File: config.mk
export PLATFORM = ihp-sg13g2
export DESIGN_NAME = intersection_controller_flat
export DESIGN_NICKNAME = d
export VERILOG_FILES = /design/src/rtl/intersection_pkg.sv /design/src/rtl/intersection_if.sv /design/src/rtl/intersection_rr_pick.sv /design/src/rtl/intersection_controller.sv /design/src/flat_wrapper.sv
export SDC_FILE = /design/constraint.sdc
export NUM_CORES = 1
export LEC_CHECK = 0
export ABC_AREA = 0
export BUFFER_PORTS_ARGS = -buffer_cell sg13g2_buf_1
export CORE_MARGIN = 25
export CORE_UTILIZATION = 45
export DETAILED_ROUTE_END_ITERATION = 8
export PLACE_DENSITY_LB_ADDON = 0.25
export SLEW_MARGIN = 20
export SYNTH_ARGS = -nofsm -noshare
export SYNTH_HDL_FRONTEND = slang
export SYNTH_SLANG_ARGS = --single-unit
File: constraint.sdc
create_clock -name clk -period 2.6 [get_ports clk]
set_input_delay 0.26 -clock clk [delete_from_list [all_inputs] [get_ports clk]]
set_output_delay 0.26 -clock clk [all_outputs]
set_load 0.03 [all_outputs]
File: src/rtl/intersection_pkg.sv
// Shared types for the multi-phase intersection controller.
// Latency: n/a (types, lamp codes and a width helper only).
// Backpressure: n/a.
// Optional feature macro: INTERSECTION_FLASH_EN adds the FLASH state.
package intersection_pkg;

`ifdef INTERSECTION_FLASH_EN
   typedef enum logic [1:0] {
      ST_ALL_RED = 2'd0,
      ST_GREEN   = 2'd1,
      ST_YELLOW  = 2'd2,
      ST_FLASH   = 2'd3
   } state_e;
`else
   typedef enum logic [1:0] {
      ST_ALL_RED = 2'd0,
      ST_GREEN   = 2'd1,
      ST_YELLOW  = 2'd2
   } state_e;
`endif

   // Per-phase lamp encodings; 2'b11 is never driven.
   localparam logic [1:0] LIGHT_RED    = 2'b00;
   localparam logic [1:0] LIGHT_GREEN  = 2'b01;
   localparam logic [1:0] LIGHT_YELLOW = 2'b10;

   // Width of a phase index; never less than one bit.
   function automatic int phase_w(input int n);
      return (n <= 2) ? 1 : $clog2(n);
   endfunction

endpackage

File: src/rtl/intersection_if.sv
// Signal bundle between demand-latch front end, controller and lamp driver.
// Latency: n/a (wires only).
// Backpressure: none; tick strobes the controller, served clears the latch.
// Ports: tick, demand[NUM_PHASES], served[NUM_PHASES], light[2*NUM_PHASES],
//        phase[clog2(NUM_PHASES)], flash (only with INTERSECTION_FLASH_EN).
interface intersection_if
   import intersection_pkg::*;
#(
   parameter int NUM_PHASES = 4
);
   localparam int PW = phase_w(NUM_PHASES);

   logic                    tick;
   logic [NUM_PHASES-1:0]   demand;
   logic [NUM_PHASES-1:0]   served;
   logic [2*NUM_PHASES-1:0] light;
   logic [PW-1:0]           phase;
`ifdef INTERSECTION_FLASH_EN
   logic                    flash;
`endif

`ifdef INTERSECTION_FLASH_EN
   // Front-end / environment side.
   modport master (output tick, demand, flash, input served, light, phase);
   // Controller side.
   modport slave  (input tick, demand, flash, output served, light, phase);
`else
   modport master (output tick, demand, input served, light, phase);
   modport slave  (input tick, demand, output served, light, phase);
`endif

endinterface

File: src/rtl/intersection_rr_pick.sv
// Round-robin phase selector: first set demand bit after cur, wrapping to cur.
// Latency: combinational, zero cycles.
// Backpressure: none.
// Ports: demand, cur in; next_phase (cur+1 when demand is empty), any_other_demand out.
module intersection_rr_pick
   import intersection_pkg::*;
#(
   parameter int NUM_PHASES = 4,
   localparam int PW = phase_w(NUM_PHASES)
) (
   input  logic [NUM_PHASES-1:0] demand,
   input  logic [PW-1:0]         cur,
   output logic [PW-1:0]         next_phase,
   output logic                  any_other_demand
);

   logic          found;
   logic [PW-1:0] idx;

   always_comb begin
      // Fixed-time fallback when nobody is waiting.
      next_phase = PW'((int'(cur) + 1) % NUM_PHASES);
      found      = 1'b0;
      idx        = '0;
      // Offsets 1..NUM_PHASES so the current phase is considered last.
      for (int i = 1; i <= NUM_PHASES; i++) begin
         idx = PW'((int'(cur) + i) % NUM_PHASES);
         if (!found && demand[idx]) begin
            next_phase = idx;
            found      = 1'b1;
         end
      end
   end

   assign any_other_demand = |(demand & ~(NUM_PHASES'(1) << cur));

endmodule

File: src/rtl/intersection_controller.sv
// Multi-phase traffic signal controller: round-robin with demand skipping,
// min/max green, timed yellow and all-red clearance, all counted in ticks.
// Latency: decisions registered; outputs change on the clk edge that completes an interval.
// Backpressure: none; tick=0 freezes all state; served pulses one cycle to clear the latch.
// Ports: clk, reset (async, active-high), bus (intersection_if.slave: tick, demand,
//        served, light, phase, and flash when INTERSECTION_FLASH_EN is defined).
module intersection_controller
   import intersection_pkg::*;
#(
   parameter int NUM_PHASES   = 4,
   parameter int CNT_W        = 8,
   parameter int MIN_GREEN    = 3,
   parameter int MAX_GREEN    = 6,
   parameter int YELLOW_TICKS = 2,
   parameter int ALLRED_TICKS = 1
) (
   input  logic        clk,
   input  logic        reset,
   intersection_if.slave bus
);

   localparam int PW = phase_w(NUM_PHASES);

   // Terminal timer values: a state of length L ends on the tick seen at L-1.
   localparam logic [CNT_W-1:0] ALLRED_LAST = CNT_W'(ALLRED_TICKS - 1);
   localparam logic [CNT_W-1:0] YELLOW_LAST = CNT_W'(YELLOW_TICKS - 1);
   localparam logic [CNT_W-1:0] MIN_LAST    = CNT_W'(MIN_GREEN - 1);
   localparam logic [CNT_W-1:0] MAX_LAST    = CNT_W'(MAX_GREEN - 1);

   state_e                state_q,  state_d;
   logic [PW-1:0]         cur_q,    cur_d;
   logic [CNT_W-1:0]      timer_q,  timer_d;
   logic [NUM_PHASES-1:0] served_q, served_d;
`ifdef INTERSECTION_FLASH_EN
   logic                  flash_on_q, flash_on_d;  // 1 = lamps showing yellow
`endif

   logic [PW-1:0]           pick_phase;
   logic                    any_other;
   logic [2*NUM_PHASES-1:0] light_w;
   logic [1:0]              lamp;

   intersection_rr_pick #(
      .NUM_PHASES (NUM_PHASES)
   ) u_rr_pick (
      .demand           (bus.demand),
      .cur              (cur_q),
      .next_phase       (pick_phase),
      .any_other_demand (any_other)
   );

   always_comb begin
      state_d  = state_q;
      cur_d    = cur_q;
      timer_d  = timer_q;
      served_d = '0;
`ifdef INTERSECTION_FLASH_EN
      flash_on_d = flash_on_q;
`endif

      if (bus.tick) begin
         case (state_q)
            ST_ALL_RED: begin
               if (timer_q == ALLRED_LAST) begin
                  state_d  = ST_GREEN;
                  timer_d  = '0;
                  cur_d    = pick_phase;
                  served_d = NUM_PHASES'(1) << pick_phase;
               end else begin
                  timer_d = timer_q + CNT_W'(1);
               end
            end
            ST_GREEN: begin
               // Max green ends unconditionally; past min green, any
               // conflicting request ends it early.
               if ((timer_q == MAX_LAST) ||
                   ((timer_q >= MIN_LAST) && any_other)) begin
                  state_d = ST_YELLOW;
                  timer_d = '0;
               end else begin
                  timer_d = timer_q + CNT_W'(1);
               end
            end
            ST_YELLOW: begin
               if (timer_q == YELLOW_LAST) begin
                  state_d = ST_ALL_RED;
                  timer_d = '0;
               end else begin
                  timer_d = timer_q + CNT_W'(1);
               end
            end
            default: ;
         endcase
      end

`ifdef INTERSECTION_FLASH_EN
      // Flash is sampled every clock and overrides any tick-driven transition,
      // including the served pulse of an all-red expiry on the same edge.
      if (bus.flash) begin
         state_d  = ST_FLASH;
         timer_d  = '0;
         served_d = '0;
         if (state_q == ST_FLASH) begin
            flash_on_d = bus.tick ? ~flash_on_q : flash_on_q;
         end else begin
            flash_on_d = 1'b1;
         end
      end else if (state_q == ST_FLASH) begin
         // Leave through a full clearance interval; cur is kept so the
         // round-robin resumes after the phase that was interrupted.
         state_d    = ST_ALL_RED;
         timer_d    = '0;
         flash_on_d = 1'b0;
      end
`endif
   end

   always_ff @(posedge clk or posedge reset) begin
      if (reset) begin
         state_q  <= ST_ALL_RED;
         cur_q    <= PW'(NUM_PHASES - 1);
         timer_q  <= '0;
         served_q <= '0;
`ifdef INTERSECTION_FLASH_EN
         flash_on_q <= 1'b0;
`endif
      end else begin
         state_q  <= state_d;
         cur_q    <= cur_d;
         timer_q  <= timer_d;
         served_q <= served_d;
`ifdef INTERSECTION_FLASH_EN
         flash_on_q <= flash_on_d;
`endif
      end
   end

   // Lamp decode from registers only, so no input reaches light combinationally.
   always_comb begin
      light_w = '0;
      lamp    = LIGHT_RED;
      for (int p = 0; p < NUM_PHASES; p++) begin
         lamp = LIGHT_RED;
         if (cur_q == PW'(p)) begin
            if (state_q == ST_GREEN) begin
               lamp = LIGHT_GREEN;
            end else if (state_q == ST_YELLOW) begin
               lamp = LIGHT_YELLOW;
            end
         end
`ifdef INTERSECTION_FLASH_EN
         if (state_q == ST_FLASH) begin
            lamp = flash_on_q ? LIGHT_YELLOW : LIGHT_RED;
         end
`endif
         light_w[2*p +: 2] = lamp;
      end
   end

   assign bus.light  = light_w;
   assign bus.phase  = cur_q;
   assign bus.served = served_q;

endmodule

File: src/flat_wrapper.sv
// flat-port wrapper written by rule: the top's interface ports become plain ports
module intersection_controller_flat import intersection_pkg::*;
#(
   parameter int NUM_PHASES   = 4,
   parameter int CNT_W        = 8,
   parameter int MIN_GREEN    = 3,
   parameter int MAX_GREEN    = 6,
   parameter int YELLOW_TICKS = 2,
   parameter int ALLRED_TICKS = 1
)
  (clk, reset, bus_tick, bus_demand, bus_served, bus_light, bus_phase);
  intersection_if #(.NUM_PHASES(NUM_PHASES)) bus_i ();
  input  logic clk;
  input  logic reset;
  input wire logic [$bits(bus_i.tick)-1:0] bus_tick;
  input wire logic [$bits(bus_i.demand)-1:0] bus_demand;
  output wire logic [$bits(bus_i.served)-1:0] bus_served;
  output wire logic [$bits(bus_i.light)-1:0] bus_light;
  output wire logic [$bits(bus_i.phase)-1:0] bus_phase;
  assign bus_i.tick = bus_tick;
  assign bus_i.demand = bus_demand;
  assign bus_served = bus_i.served;
  assign bus_light = bus_i.light;
  assign bus_phase = bus_i.phase;
  intersection_controller #(.NUM_PHASES(NUM_PHASES), .CNT_W(CNT_W), .MIN_GREEN(MIN_GREEN), .MAX_GREEN(MAX_GREEN), .YELLOW_TICKS(YELLOW_TICKS), .ALLRED_TICKS(ALLRED_TICKS)) u_core (.clk(clk), .reset(reset), .bus(bus_i));
endmodule
; Yosys cells after proc, flatten, opt, wreduce, memory -nomap -nowiden
; Index checks and enable logic that the tools add are counted.
[totals]
regBits = 16
word_cells = 75
[op_classes]
add_sub_neg = 5
order_cmp = 5
n_eq_ne = 10
shifts = 2
n_mux = 31
n_bitwise = 2
n_reduce_logical = 16
[op_table]
columns = operator, n
row1 = two-way mux 2 bit, 12
row2 = two-way mux 8 bit, 3
row3 = one-hot mux 8 bit (3 select lines), 1
row4 = less-than comparator 2 x 3 -> 1 bit (second input constant), 4
row5 = two-way mux 4 bit, 3
row6 = adder 8 x 1 -> 8 bit (second input constant), 1
row7 = binary-select mux 1 bit (select 2 bit), 4
row8 = == test 8 x 1 -> 1 bit (second input constant), 1
row9 = == test 8 x 3 -> 1 bit (second input constant), 1
row10 = greater-or-equal comparator 8 x 2 -> 1 bit (second input constant), 1
row11 = zero test 8 bit, 1
row12 = << shifter 1 x 2 -> 4 bit (first input constant), 2
row13 = two-way mux 1 bit, 7
row14 = == test 2 bit (second input constant), 3
row15 = != test 2 x 1 -> 1 bit (second input constant), 3
row16 = one-hot mux 2 bit (3 select lines), 1
row17 = AND reduction 5 bit, 1
row18 = adder 2 x 1 -> 2 bit (second input constant), 2
row19 = adder 2 bit (second input constant), 2
row20 = AND 4 bit, 1
row21 = == test 2 x 1 -> 1 bit (second input constant), 2
row22 = logical AND 1 bit, 4
row23 = zero test 2 bit, 2
row24 = NOT 4 bit, 1
row25 = 6 further kinds, 8

; Longest topological paths before layout
; Gate-level depths: netlist (run 1).
[logic_depth]
word_depth = 17
ltp_mapped = 6

; Modules after synthesis
; Synthesis (run 1) repeated with hierarchy kept, for this count alone.
[hier_totals]
hier_cells = 122
area_unflattened_um2 = 1821.5
[by_module_without_submodules]
columns = mod, n_inst, cells_each, area_per_inst_um2, seq_area_each_um2
row1 = intersection_controller, 1, 98, 1596.6, 783.8
row2 = intersection_rr_pick, 1, 24, 224.8, 0.0

; Least setup slack after synthesis (run 1)
; OpenSTA, ideal clock, no wires.
[synth_timing]
path_type = flip-flop to flip-flop
startpoint = register u_core.timer_q[1]
endpoint = register u_core.served_q[0], in the netlist u_core.bus.served[0]
setup_time_ns = 0.122
arrival_time_ns = 1.037
required_ns = 2.478
path_slack_ns = 1.441
path_stages_with_launch = 6
synth_period_minus_slack_ns = 1.159
cell_sequence = dfrbpq_1 > or4_1 > nor4_2 > nand4_1 > nand2b_1 > nor2_1
[synth_between]
elab_chain_len = 4
[synth_rtl]
columns = item, line_no
row1 = from (decl), intersection_controller.sv:32  ; logic [CNT_W-1:0] timer_q, timer_d;
row2 = from (signal assigned), intersection_controller.sv:130  ; timer_q <= timer_d;
row3 = zero test 8 bit, intersection_controller.sv:64  ; if (timer_q == ALLRED_LAST) begin
row4 = two-way mux 4 bit, intersection_controller.sv:64
row5 = two-way mux 4 bit, intersection_controller.sv:62  ; case (state_q)
row6 = two-way mux 4 bit, intersection_controller.sv:61  ; if (bus.tick) begin
row7 = named net u_core.served_d[0], intersection_controller.sv:33  ; logic [NUM_PHASES-1:0] served_q, served_d;
row8 = to (signal assigned), intersection_controller.sv:131  ; served_q <= served_d;
row9 = to (decl), intersection_controller.sv:33
; The timed path passes the listed nets, and every way through them passes these cells.
; A chain may end at the register's enable or synchronous reset.

; Worst setup path in the final report (run 1)
[layout_timing]
startpoint = register u_core.timer_q[1]
endpoint = register u_core.served_q[2], in the netlist u_core.bus.served[2]
; The elaborated chain is that of the path after synthesis.

==> results of run 1 <==
-- metal layers --
layer   global-route usage [%]  part of all wire, %  vias up
Metal1                       -                    -      503
Metal2                    11.4                   57      427
Metal3                    5.50                   40       37
Metal4                       0                  3.2        0
Metal5                       0                    0        -
-- cells by family (layout without fill, tap and decap cells) --
kind of cell | after synthesis | in the layout | share of synthesized area, %
buffers and inverters | 13 | 40 | 4.10
flip-flops | 16 | 16 | 43.2
AND/OR/NAND/NOR | 70 | 70 | 34.9
AO/OA/AOI/OAI | 20 | 20 | 11.1
multiplexers | 1 | 1 | 1.00
XOR/XNOR | 7 | 7 | 5.61
-- cells in the final DEF (no fill, tap or decap), drive strengths merged, types with 4 or more instances in the layout --
| master | count |
|---|---|
| xnor2 | 4 |
| buf | 29 |
| a22oi | 4 |
| nand3 | 4 |
| nor2b | 4 |
| o21ai | 9 |
| inv | 11 |
| nand2 | 16 |
| nor2 | 20 |
| nor4 | 4 |
| dfrbpq | 16 |
| a21oi | 4 |
| nor3 | 8 |
-- where the power goes --
group | switching (uW) | internal (uW)
clock | 53.3 | 38.0
combinational | 17.6 | 9.21
sequential | 0.409 | 327
-- flip-flops by register name, indices dropped and copies added, names as in the netlist --
signal and flops:
u_core.bus.served 4, u_core.bus.phase 2, u_core.timer_q 8, u_core.state_q 2
-- worst min-delay path by stage --
stage / from / to / cells past startpoint
final: reset / u_core.timer_q[0] / 2
after global routing: reset / u_core.timer_q[0] / 2
after CTS: reset / u_core.timer_q[0] / 2
after detailed placement: u_core.timer_q[0] / u_core.timer_q[0] / 2
after global placement: u_core.timer_q[0] / u_core.timer_q[0] / 2
after floorplan: u_core.timer_q[0] / u_core.timer_q[0] / 2
-- final cells by class --
| class | instances | area, um2 |
|---|---|---|
| Clock buffer | 5 | 45.4 |
| Fill cell | 233 | 1790 |
| Inverter | 11 | 59.9 |
| Multi-Input combinational cell | 98 | 954 |
| Sequential cell | 16 | 784 |
| Timing Repair Buffer | 24 | 174 |
-- stage by stage --
step           instance area (um2)  utilization (%)  cells
2_1_floorplan                 1810                -    127
3_3_place_gp                  1970             51.9    149
3_5_place_dp                  1970             51.9    149
4_1_cts                       2020             53.1    154
5_1_grt                       2020             53.1    154
6_report                      2020             53.1    154
==> run metrics, run 1 <==
status finished, final reports clean; CP Launch Point u_core.timer_q[1]; RSZ-0062 raised after global routing false; top cell type's share of synthesized area a little over two fifths; cell family with most CP delay simple AND/OR/NAND/NOR gates; final worst slack 1190 ps; Final #Nets between 150 and 200; Initial Utilization a little under half; Clock Latency Late Sink roughly 180 ps; hold_ws slightly below 300 ps; initial antenna violation count 0; WP data arrival between 1000 and 1500 ps; Mapped Area roughly 1800 um2; Syn Inst Count about 130; IO Pins 21; P&R area growth vs syn 11.3%; IO buf count 20; share of cells above drive strength 1 slightly above 5%; Detail Route Antenna Nets 0; CP bufs+invs 0; Max Clk Rate a little over 0.7 GHz; register area share after synthesis 43.2%; HP Class primary input to asynchronous set/reset pin; vias per inst about 6.3; CP Capture Type register; HPWL after DPL 2.83 mm; cts hold-fix bufs 0; Die X ~110 um; first-pass GRT wire length between 5 and 6 mm; CTS resizes 0; Metal4 Wirelength roughly 110 um; # H-tree levels 2; CTS Buf Count 5; r2r setup slk roughly 1200 ps; Total Power between 400 and 500 uW; top cells by count, synth nor2_1 (20), dfrbpq_1 (16), nand2_1 (16); initial DRC count 50; worst slew pin tran roughly 300 ps; peak supply drop 0.784 mV; grt ovf 0; Placer Congestion 0.487; CP Class register to register; Crit path required time 2650 ps; Clock Tree Buf Depth 2; top-count cell post-synth nor2_1; max-fanout violation count 0; PD cells 221 nW/um2; end point of the critical path u_core.bus.served[2]; GRT Util Overall ~4.0%; vias in the first global route about 930; Setup Fix Bufs, Post-CTS 0; tap cells 0; Rows 16; Synth Register Bits 16; Core ar. between 3000 and 4000 um2; syn avg cell area approximately 14 um2; CTS Sinks 16; Final Setup Violations 0; Clock Pin Slew Worst Setup and Hold Paths 50 ps; largest cells by area after synthesis dfrbpq_1 (43%), nor2_1 (8.0%), nand2_1 (6.4%), o21ai_1 (4.5%), nor3_1 (4.0%); CTS root buf buf_2; syn nets about 130; crit start category register; Ant. Diodes 0; CP peak stage delay between 300 and 400 ps; Post-synth top flop dfrbpq_1; largest area contributor in the netlist dfrbpq_1; Setup TNS 0 ps; Metal2 WL between 2 and 2.5 mm; Rel. slew slack slightly below 90%; DRC viols 0; worst r2r dst u_core.bus.served[2]; die height 113 um; CTS tree done; Netlist cell types 26; Max Cap Violations 0; clock skew 4.05 ps; Final Cycle Share between 50 and 60%; FF-to-FF path depth 5; critical-path cell list or4_1 > nor4_2 > nand4_1 > or2_1 > nor2_1; min cycle time layout approximately 1400 ps; largest net degree at the start of global routing 9; FF-to-FF Start u_core.timer_q[1]; Pins Over Slew Limit 0; Slowest cell on crit path nand4_1; Metal3 WL between 1 and 1.5 mm; Routed WL per cell approximately 23 um; DRT Pass-1 Iters 4; routed wire length about 3.5 mm; LEAKAGE between 0.1 and 0.15 uW; Hold Fails Final Rpt 0; WP depth 5; critical-path maximum fanout 8; Via Count between 900 and 1k; full die area between 10,000 and 15,000 um2; Ys Warns 1; pre-CTS setup slack 1220 ps
Power figures use the tool's default switching activity.
==> inputs of run 2 (changes only) <==
--- a/config.mk
+++ b/config.mk
@@ -5,8 +5,9 @@
 export SDC_FILE = /design/constraint.sdc
 export NUM_CORES = 1
 export LEC_CHECK = 0
-export ABC_AREA = 0
+export ABC_AREA = 1
 export BUFFER_PORTS_ARGS = -buffer_cell sg13g2_buf_1
+export CORE_ASPECT_RATIO = 1.2
 export CORE_MARGIN = 25
 export CORE_UTILIZATION = 45
 export DETAILED_ROUTE_END_ITERATION = 8
==> constraint.sdc (replaced) <==
create_clock -name clk -period 1.35 [get_ports clk]
set_input_delay 0.135 -clock clk [delete_from_list [all_inputs] [get_ports clk]]
set_output_delay 0.135 -clock clk [all_outputs]
set_load 0.03 [all_outputs]
==> run 2 against run 1 <==
  * Via count up 16%
  * Largest cell class unchanged
  * Fmax up 13%
  * Routed wire length up 11%
  * Register-to-register slack worse by 1100 ps
  * Utilization down 0.62 points
  * Critical endpoint is now u_core.bus.served[0]
  * Cell area up 16%
  * Area after synthesis up 18%
  * Flip-flop and latch count unchanged
  * Total power rose to 5.4 times the previous value
  * Combinational power rose to 47 times the previous value
==> run metrics, run 2 <==
status finished, final reports clean (unchanged); top-count cell post-synth nand2_1 (was nor2_1); Netlist cell types 24 (was 26); largest net degree at the start of global routing 9 (unchanged); Crit path required time 1410 ps (was 2650 ps); die height 126 um (was 113 um); HPWL after DPL 3.21 mm (was 2.83 mm); full die area 14,200 um2 (was 12,900 um2); Final Setup Violations 0 (unchanged); initial DRC count 43 (was 50); Routed WL per cell 19.8 um (was 23.0 um); top cell type's share of synthesized area 36.6% (was 43.2%); LEAKAGE 0.140 uW (was 0.116 uW); Metal3 GRT Util 5.34% (was 5.50%); Pins Over Slew Limit 0 (unchanged); vias in the first global route 1,048 (was 926); most frequent CP cell nand2_2; Ant. Diodes 0 (unchanged); hold_ws 264 ps (was 292 ps); HP Class primary input to asynchronous set/reset pin (unchanged); worst slew pin tran 200 ps (was 300 ps); Post-synth top flop dfrbpq_1 (unchanged); Fillers 280 (was 233); Synth Register Bits 16 (unchanged); layer with the highest usage Metal2 (unchanged); RSZ-0062 raised after global routing true (was false); pre-CTS setup slack 37.8 ps (was 1220 ps); Mapped Area 2140 um2 (was 1810 um2); Clock Pin Slew Worst Setup and Hold Paths 40 ps (was 50 ps); CTS tree done (unchanged); fin area 2350 um2 (was 2020 um2); Clock Tree Buf Depth 2 (unchanged); register area share after synthesis 36.6% (was 43.2%); DRC viols 0 (unchanged); commonest cells after routing, fill and taps aside nand2_1 (46), buf_1 (33), inv_1 (18) (was buf_1 (24), nor2_1 (20), nand2_1 (16), dfrbpq_1 (16), inv_1 (11)); register area 787 um2 (was 784 um2); cts hold-fix bufs 0 (unchanged); Core ar. 4480 um2 (was 3800 um2); Clock Latency Late Sink 180 ps (about the same); peak supply drop 9.24 mV (was 0.784 mV); P&R area growth vs syn 9.65% (was 11.3%); clock skew 2.70 ps (was 4.05 ps); IO Pins 21 (unchanged); Largest Register u_core.timer_q (unchanged); Rows 19 (was 16); CP Capture Type register (unchanged); multi-input logic area 1090 um2 (was 954 um2); DRT Pass-1 Iters 4 (unchanged); global routing usage on Metal2 10.8% (was 11.4%); syn nets 170 (was 134); Via Count 1,118 (was 967); Final #Nets 208 (was 163); IO buf count 20 (unchanged); number of flip-flops in the largest register 8 (unchanged); Hold Fails Final Rpt 0 (unchanged); top cells by count, synth nand2_1 (49), inv_1 (18), dfrbpq_1 (16) (was nor2_1 (20), dfrbpq_1 (16), nand2_1 (16)); Syn Inst Count 163 (was 127); CP peak stage delay 200 ps (was 340 ps); vias per inst 5.62 (was 6.28); max-fanout violation count 0 (unchanged); Detail Route Antenna Nets 0 (unchanged); Rel. slew slack 92.0% (was 88.0%); tap cells 0 (unchanged); routed wire length 3.94 mm (was 3.55 mm); min cycle time layout 1250 ps (was 1410 ps); Slowest cell on crit path dfrbpq_1 (was nand4_1); DP Area 2200 um2 (was 1970 um2); # H-tree levels 2 (unchanged); largest cells by area after synthesis dfrbpq_1 (37%), nand2_1 (17%), buf_16 (6.4%), nor3_1 (5.9%), nor2_1 (5.1%) (was dfrbpq_1 (43%), nor2_1 (8.0%), nand2_1 (6.4%), o21ai_1 (4.5%), nor3_1 (4.0%)); Max Clk Rate 0.801 GHz (was 0.708 GHz); initial antenna violation count 0 (unchanged); grt ovf 0 (unchanged); DP Cell Count 186 (was 149); Layout Cells excl Fill 199 (was 154); WP data arrival 1310 ps (was 1470 ps); Placer Congestion 0.478 (was 0.487); PD cells 1030 nW/um2 (was 221 nW/um2); Final Cycle Share 92.5% (was 54.3%); crit start category register (unchanged); GRT Util Overall 3.98% (was 4.04%); critical-path cell list nor2_2 > nand2_2 > nor3_2 > nand2_2 > inv_1 > nand2_2 > nor4_2 > buf_2 > nand3_1 > nor2_1 (was or4_1 > nor4_2 > nand4_1 > or2_1 > nor2_1); Max Cap Violations 0 (unchanged); Ys Warns 1 (unchanged); global-route Metal4 utilization 0.365% (was 0%); CTS Sinks 16 (unchanged); Die X 113 um (about the same); commonest non-fill, non-tap cell in the layout nand2_1 (was buf_1); share of cells above drive strength 1 17.6% (was 5.19%); largest area contributor in the netlist dfrbpq_1 (unchanged); final worst slack 102 ps (was 1190 ps); syn avg cell area 13.1 um2 (was 14.3 um2); CTS Buf Count 5 (unchanged); CP Class register to register (unchanged); Initial Utilization 47.8% (was 47.7%); critical-path maximum fanout 4 (was 8); CTS root buf buf_4 (was buf_2); first-pass GRT wire length 6.01 mm (was 5.65 mm)
[run 2: final cells by class]
class / instances / share of cell area [%]
timing repair buffer: 35 / 11.6
clock buffer: 5 / 3.09
multi-input combinational: 123 / 46.6
inverter: 20 / 5.25
sequential: 16 / 33.5
[run 2: worst max-delay path: cells and delay by family (launching register included)]
kind	cells	cell delay [ps]
buffers and inverters	2	200
DFF	1	200
and+or+nand+nor	8	730
[run 2: timing repair]
action,4_1_cts,5_1_grt
endpoints found under the setup margin,0,15
setup buffers,0,8
resized for setup,0,7
[run 2: cell families (layout without fill, tap and decap cells)]
| family | after synthesis | after routing | synth area share (%) |
|---|---|---|---|
| compound gates | 8 | 8 | 3.64 |
| xor+xnor | 3 | 3 | 2.03 |
| buf+inv | 24 | 60 | 13.2 |
| flops | 16 | 16 | 36.6 |
| simple gates | 112 | 112 | 44.5 |
[run 2: metrics by stage]
| step | utilization, % | power, uW | setup TNS (ps) |
|---|---|---|---|
| 3_3_place_gp | 49.0 | 2060 | 0 |
| 6_report | 52.4 | 2420 | 0 |
| 2_1_floorplan | - | 2010 | 0 |
| 4_1_cts | 50.6 | 2350 | 0 |
| 5_1_grt | 52.4 | 2600 | -25.4 |
| 3_5_place_dp | 49.0 | 2100 | 0 |
[run 2: final timing paths]
check                      slack [ps]              start                    to  cells past startpoint
min                               260              reset     u_core.timer_q[6]                      2
min reg2reg                       330  u_core.timer_q[0]     u_core.timer_q[0]                      2
max                               100  u_core.timer_q[4]  u_core.bus.served[0]                     10
max in group asynchronous         820              reset     u_core.timer_q[5]                      3
min in group clk                  310           bus_tick     u_core.state_q[1]                      4
max reg2reg                       100  u_core.timer_q[4]  u_core.bus.served[0]                     10
[run 2: power by group]
group,switching [uW],total [uW],internal [uW]
clock,103,238,135
sequential,95.2,931,835
combinational,775,1250,476
total,973,2420,1450
[run 2: per-layer routing]
metal | up-vias | wire (um)
Metal1 | 594 | -
Metal5 | - | 0
Metal4 | 0 | 283
Metal2 | 481 | 2230
Metal3 | 43 | 1420
==> inputs of run 3 (changes only) <==
--- a/config.mk
+++ b/config.mk
@@ -9,7 +9,7 @@
 export BUFFER_PORTS_ARGS = -buffer_cell sg13g2_buf_1
 export CORE_ASPECT_RATIO = 1.2
 export CORE_MARGIN = 25
-export CORE_UTILIZATION = 45
+export CORE_UTILIZATION = 44
 export DETAILED_ROUTE_END_ITERATION = 8
 export PLACE_DENSITY_LB_ADDON = 0.25
 export SLEW_MARGIN = 20
==> run 3 against run 2 <==
  * Combinational power is 5% higher
  * Worst setup slack better by 0.91 ps
  * Cell area is 2.2% higher
  * Critical endpoint is now u_core.bus.served[2]
  * First-iteration DRC count is 67% higher
  * Final cell count is 2.0% higher
==> run metrics, run 3 (synthesized netlist as in run 2, its figures left out) <==
CP Capture Type register (unchanged); cell family with most CP delay simple AND/OR/NAND/NOR gates (unchanged); Rel. slew slack 91.9% (was 92.0%); hold_ws 266 ps (was 264 ps); grt ovf 0 (unchanged); tap cells 0 (unchanged); HPWL after DPL 3.09 mm (was 3.21 mm); Crit path required time 1400 ps (was 1410 ps); Metal3 GRT Util 5.02% (was 5.34%); max-fanout violation count 0 (unchanged); Cell Int Power 1490 uW (was 1450 uW); IO Pins 21 (unchanged); FF-to-FF path depth 13 (was 10); Initial Utilization 47.4% (was 47.8%); Clock Pin Slew Worst Setup and Hold Paths 40 ps (about the same); combinational share of power 53.0% (was 51.7%); fin area 2400 um2 (was 2350 um2); most frequent CP cell nand2_1 (was nand2_2); worst r2r dst u_core.bus.served[2] (was u_core.bus.served[0]); Final Cycle Share 92.4% (was 92.5%); r2r setup slk 100 ps (about the same); CTS Buf Count 5 (unchanged); DP Area 2200 um2 (about the same); # H-tree levels 2 (unchanged); Fillers 283 (was 280); global-route Metal4 utilization 0% (was 0.365%); CP bufs+invs 3 (was 2); DP Cell Count 186 (unchanged); crit start category register (unchanged); clock skew 2.96 ps (was 2.70 ps); critical-path maximum fanout 6 (was 4); share of cells above drive strength 1 19.2% (was 17.6%); vias in the first global route 1,013 (was 1,048); commonest non-fill, non-tap cell in the layout nand2_1 (unchanged); CP peak stage delay 200 ps (about the same); DRT Pass-1 Iters 4 (unchanged); number of flip-flops in the largest register 8 (unchanged); critical-path cell list buf_8 > buf_1 > nand2_1 > nand2_2 > nor2_1 > nor2_2 > inv_2 > nor2_2 > o21ai_1 > nand2_1 > nand2_1 > nand3_1 > nor2b_1 (was nor2_2 > nand2_2 > nor3_2 > nand2_2 > inv_1 > nand2_2 > nor4_2 > buf_2 > nand3_1 > nor2_1); IO buf count 20 (unchanged); Rows 19 (unchanged); P&R area growth vs syn 12.1% (was 9.65%); cts hold-fix bufs 0 (unchanged); largest net degree at the start of global routing 9 (unchanged); Clock Tree Buf Depth 2 (unchanged); global routing usage on Metal2 10.9% (was 10.8%); vias per inst 5.41 (was 5.62); Max Cap Violations 0 (unchanged); first-pass GRT wire length 5.94 mm (was 6.01 mm); Setup TNS 0 ps (unchanged); commonest cells after routing, fill and taps aside nand2_1 (44), buf_1 (35), inv_1 (18) (was nand2_1 (46), buf_1 (33), inv_1 (18)); RSZ-0062 raised after global routing true (unchanged); Routed WL per cell 18.7 um (was 19.8 um); CTS tree done (unchanged); status finished, final reports clean (unchanged); GRT Util Overall 3.81% (was 3.98%); WP data arrival 1300 ps (was 1310 ps); Largest Register u_core.timer_q (unchanged); Die X 114 um (was 113 um); Via Count 1,099 (was 1,118); CP Class register to register (unchanged); Ant. Diodes 0 (unchanged); min cycle time layout 1250 ps (about the same); PD cells 1030 nW/um2 (about the same); HP Class primary input to asynchronous set/reset pin (unchanged); Clock Latency Late Sink 180 ps (about the same); Reg power frac 37.3% (was 38.5%); Final Setup Violations 0 (unchanged); initial DRC count 72 (was 43); Max Clk Rate 0.802 GHz (was 0.801 GHz); Slowest cell on crit path dfrbpq_2 (was dfrbpq_1); FF-to-FF Start u_core.bus.phase[0] (was u_core.timer_q[4]); Switching Fraction 39.5% (was 40.2%); DRC viols 0 (unchanged); Hold Fails Final Rpt 0 (unchanged); die height 126 um (about the same); Placer Congestion 0.468 (was 0.478); Detail Route Antenna Nets 0 (unchanged); peak supply drop 6.76 mV (was 9.24 mV); layer with the highest usage Metal2 (unchanged); Layout Cells excl Fill 203 (was 199); Clk pwr share 9.7% (was 9.8%); Core ar. 4520 um2 (was 4480 um2); CTS root buf buf_4 (unchanged); NetSw 972 uW (was 973 uW); full die area 14,400 um2 (was 14,200 um2); CTS Sinks 16 (unchanged); initial antenna violation count 0 (unchanged); routed wire length 3.80 mm (was 3.94 mm); worst slew pin tran 204 ps (was 200 ps); Pins Over Slew Limit 0 (unchanged); Final #Nets 212 (was 208); LEAKAGE 0.139 uW (was 0.140 uW)
run 3: worst max path at each step:
stage,from,cells after the start,endpoint
after floorplan,u_core.bus.phase[1],11,u_core.bus.served[0]
after global routing,u_core.timer_q[5],10,u_core.bus.served[2]
final,u_core.bus.phase[0],13,u_core.bus.served[2]
after CTS,u_core.bus.phase[0],11,u_core.state_q[1]
after global placement,u_core.bus.phase[0],11,u_core.state_q[1]
after detailed placement,u_core.bus.phase[0],11,u_core.state_q[1]
run 3: repair_timing:
item,CTS,global route
pin swaps,1,11
setup endpoints to repair,2,15
setup buffers,0,12
resized for setup,1,11
run 3: power by group through the flow:
stage          Sequential [uW]  Clock [uW]  Combinational (uW)
6_report                   919         239                1310
5_1_grt                    932         263                1460
4_1_cts                    914         244                1190
3_5_place_dp               921           0                1180
3_3_place_gp               920           0                1140
2_1_floorplan              908           0                1100
run 3: layout make-up:
class | instances | area (um2) | share of cell area [%]
clock buffer | 5 | 72.6 | 3.02
timing repair buffer | 39 | 319 | 13.3
multi-input combinational | 123 | 1100 | 45.7
inverter | 20 | 123 | 5.14
sequential | 16 | 789 | 32.9
run 3: per-layer routing:
metal / part of all wire (%) / vias up / wire [um]
Metal5: 0 / - / 0
Metal4: 4.1 / 0 / 156
Metal3: 35 / 20 / 1320
Metal2: 61 / 477 / 2320
Metal1: - / 602 / -
run 3: worst reg2reg max path, stage by stage, from the launching register on:
cell	delay, ps
dfrbpq_2	200
buf_8	90
buf_1	80
nand2_1	50
nand2_2	60
nor2_1	100
nor2_2	60
inv_2	40
nor2_2	40
o21ai_1	50
nand2_1	70
nand2_1	60
nand3_1	130
nor2b_1	70
run 3: stage by stage:
step	util, %	worst slack, ps	total power [uW]
after floorplan	-	222	2010
after global placement	48.7	50.9	2060
after detailed placement	48.7	0.205	2100
after CTS	50.3	26.0	2350
after global routing	53.2	-29.1	2650
final	53.2	103	2460
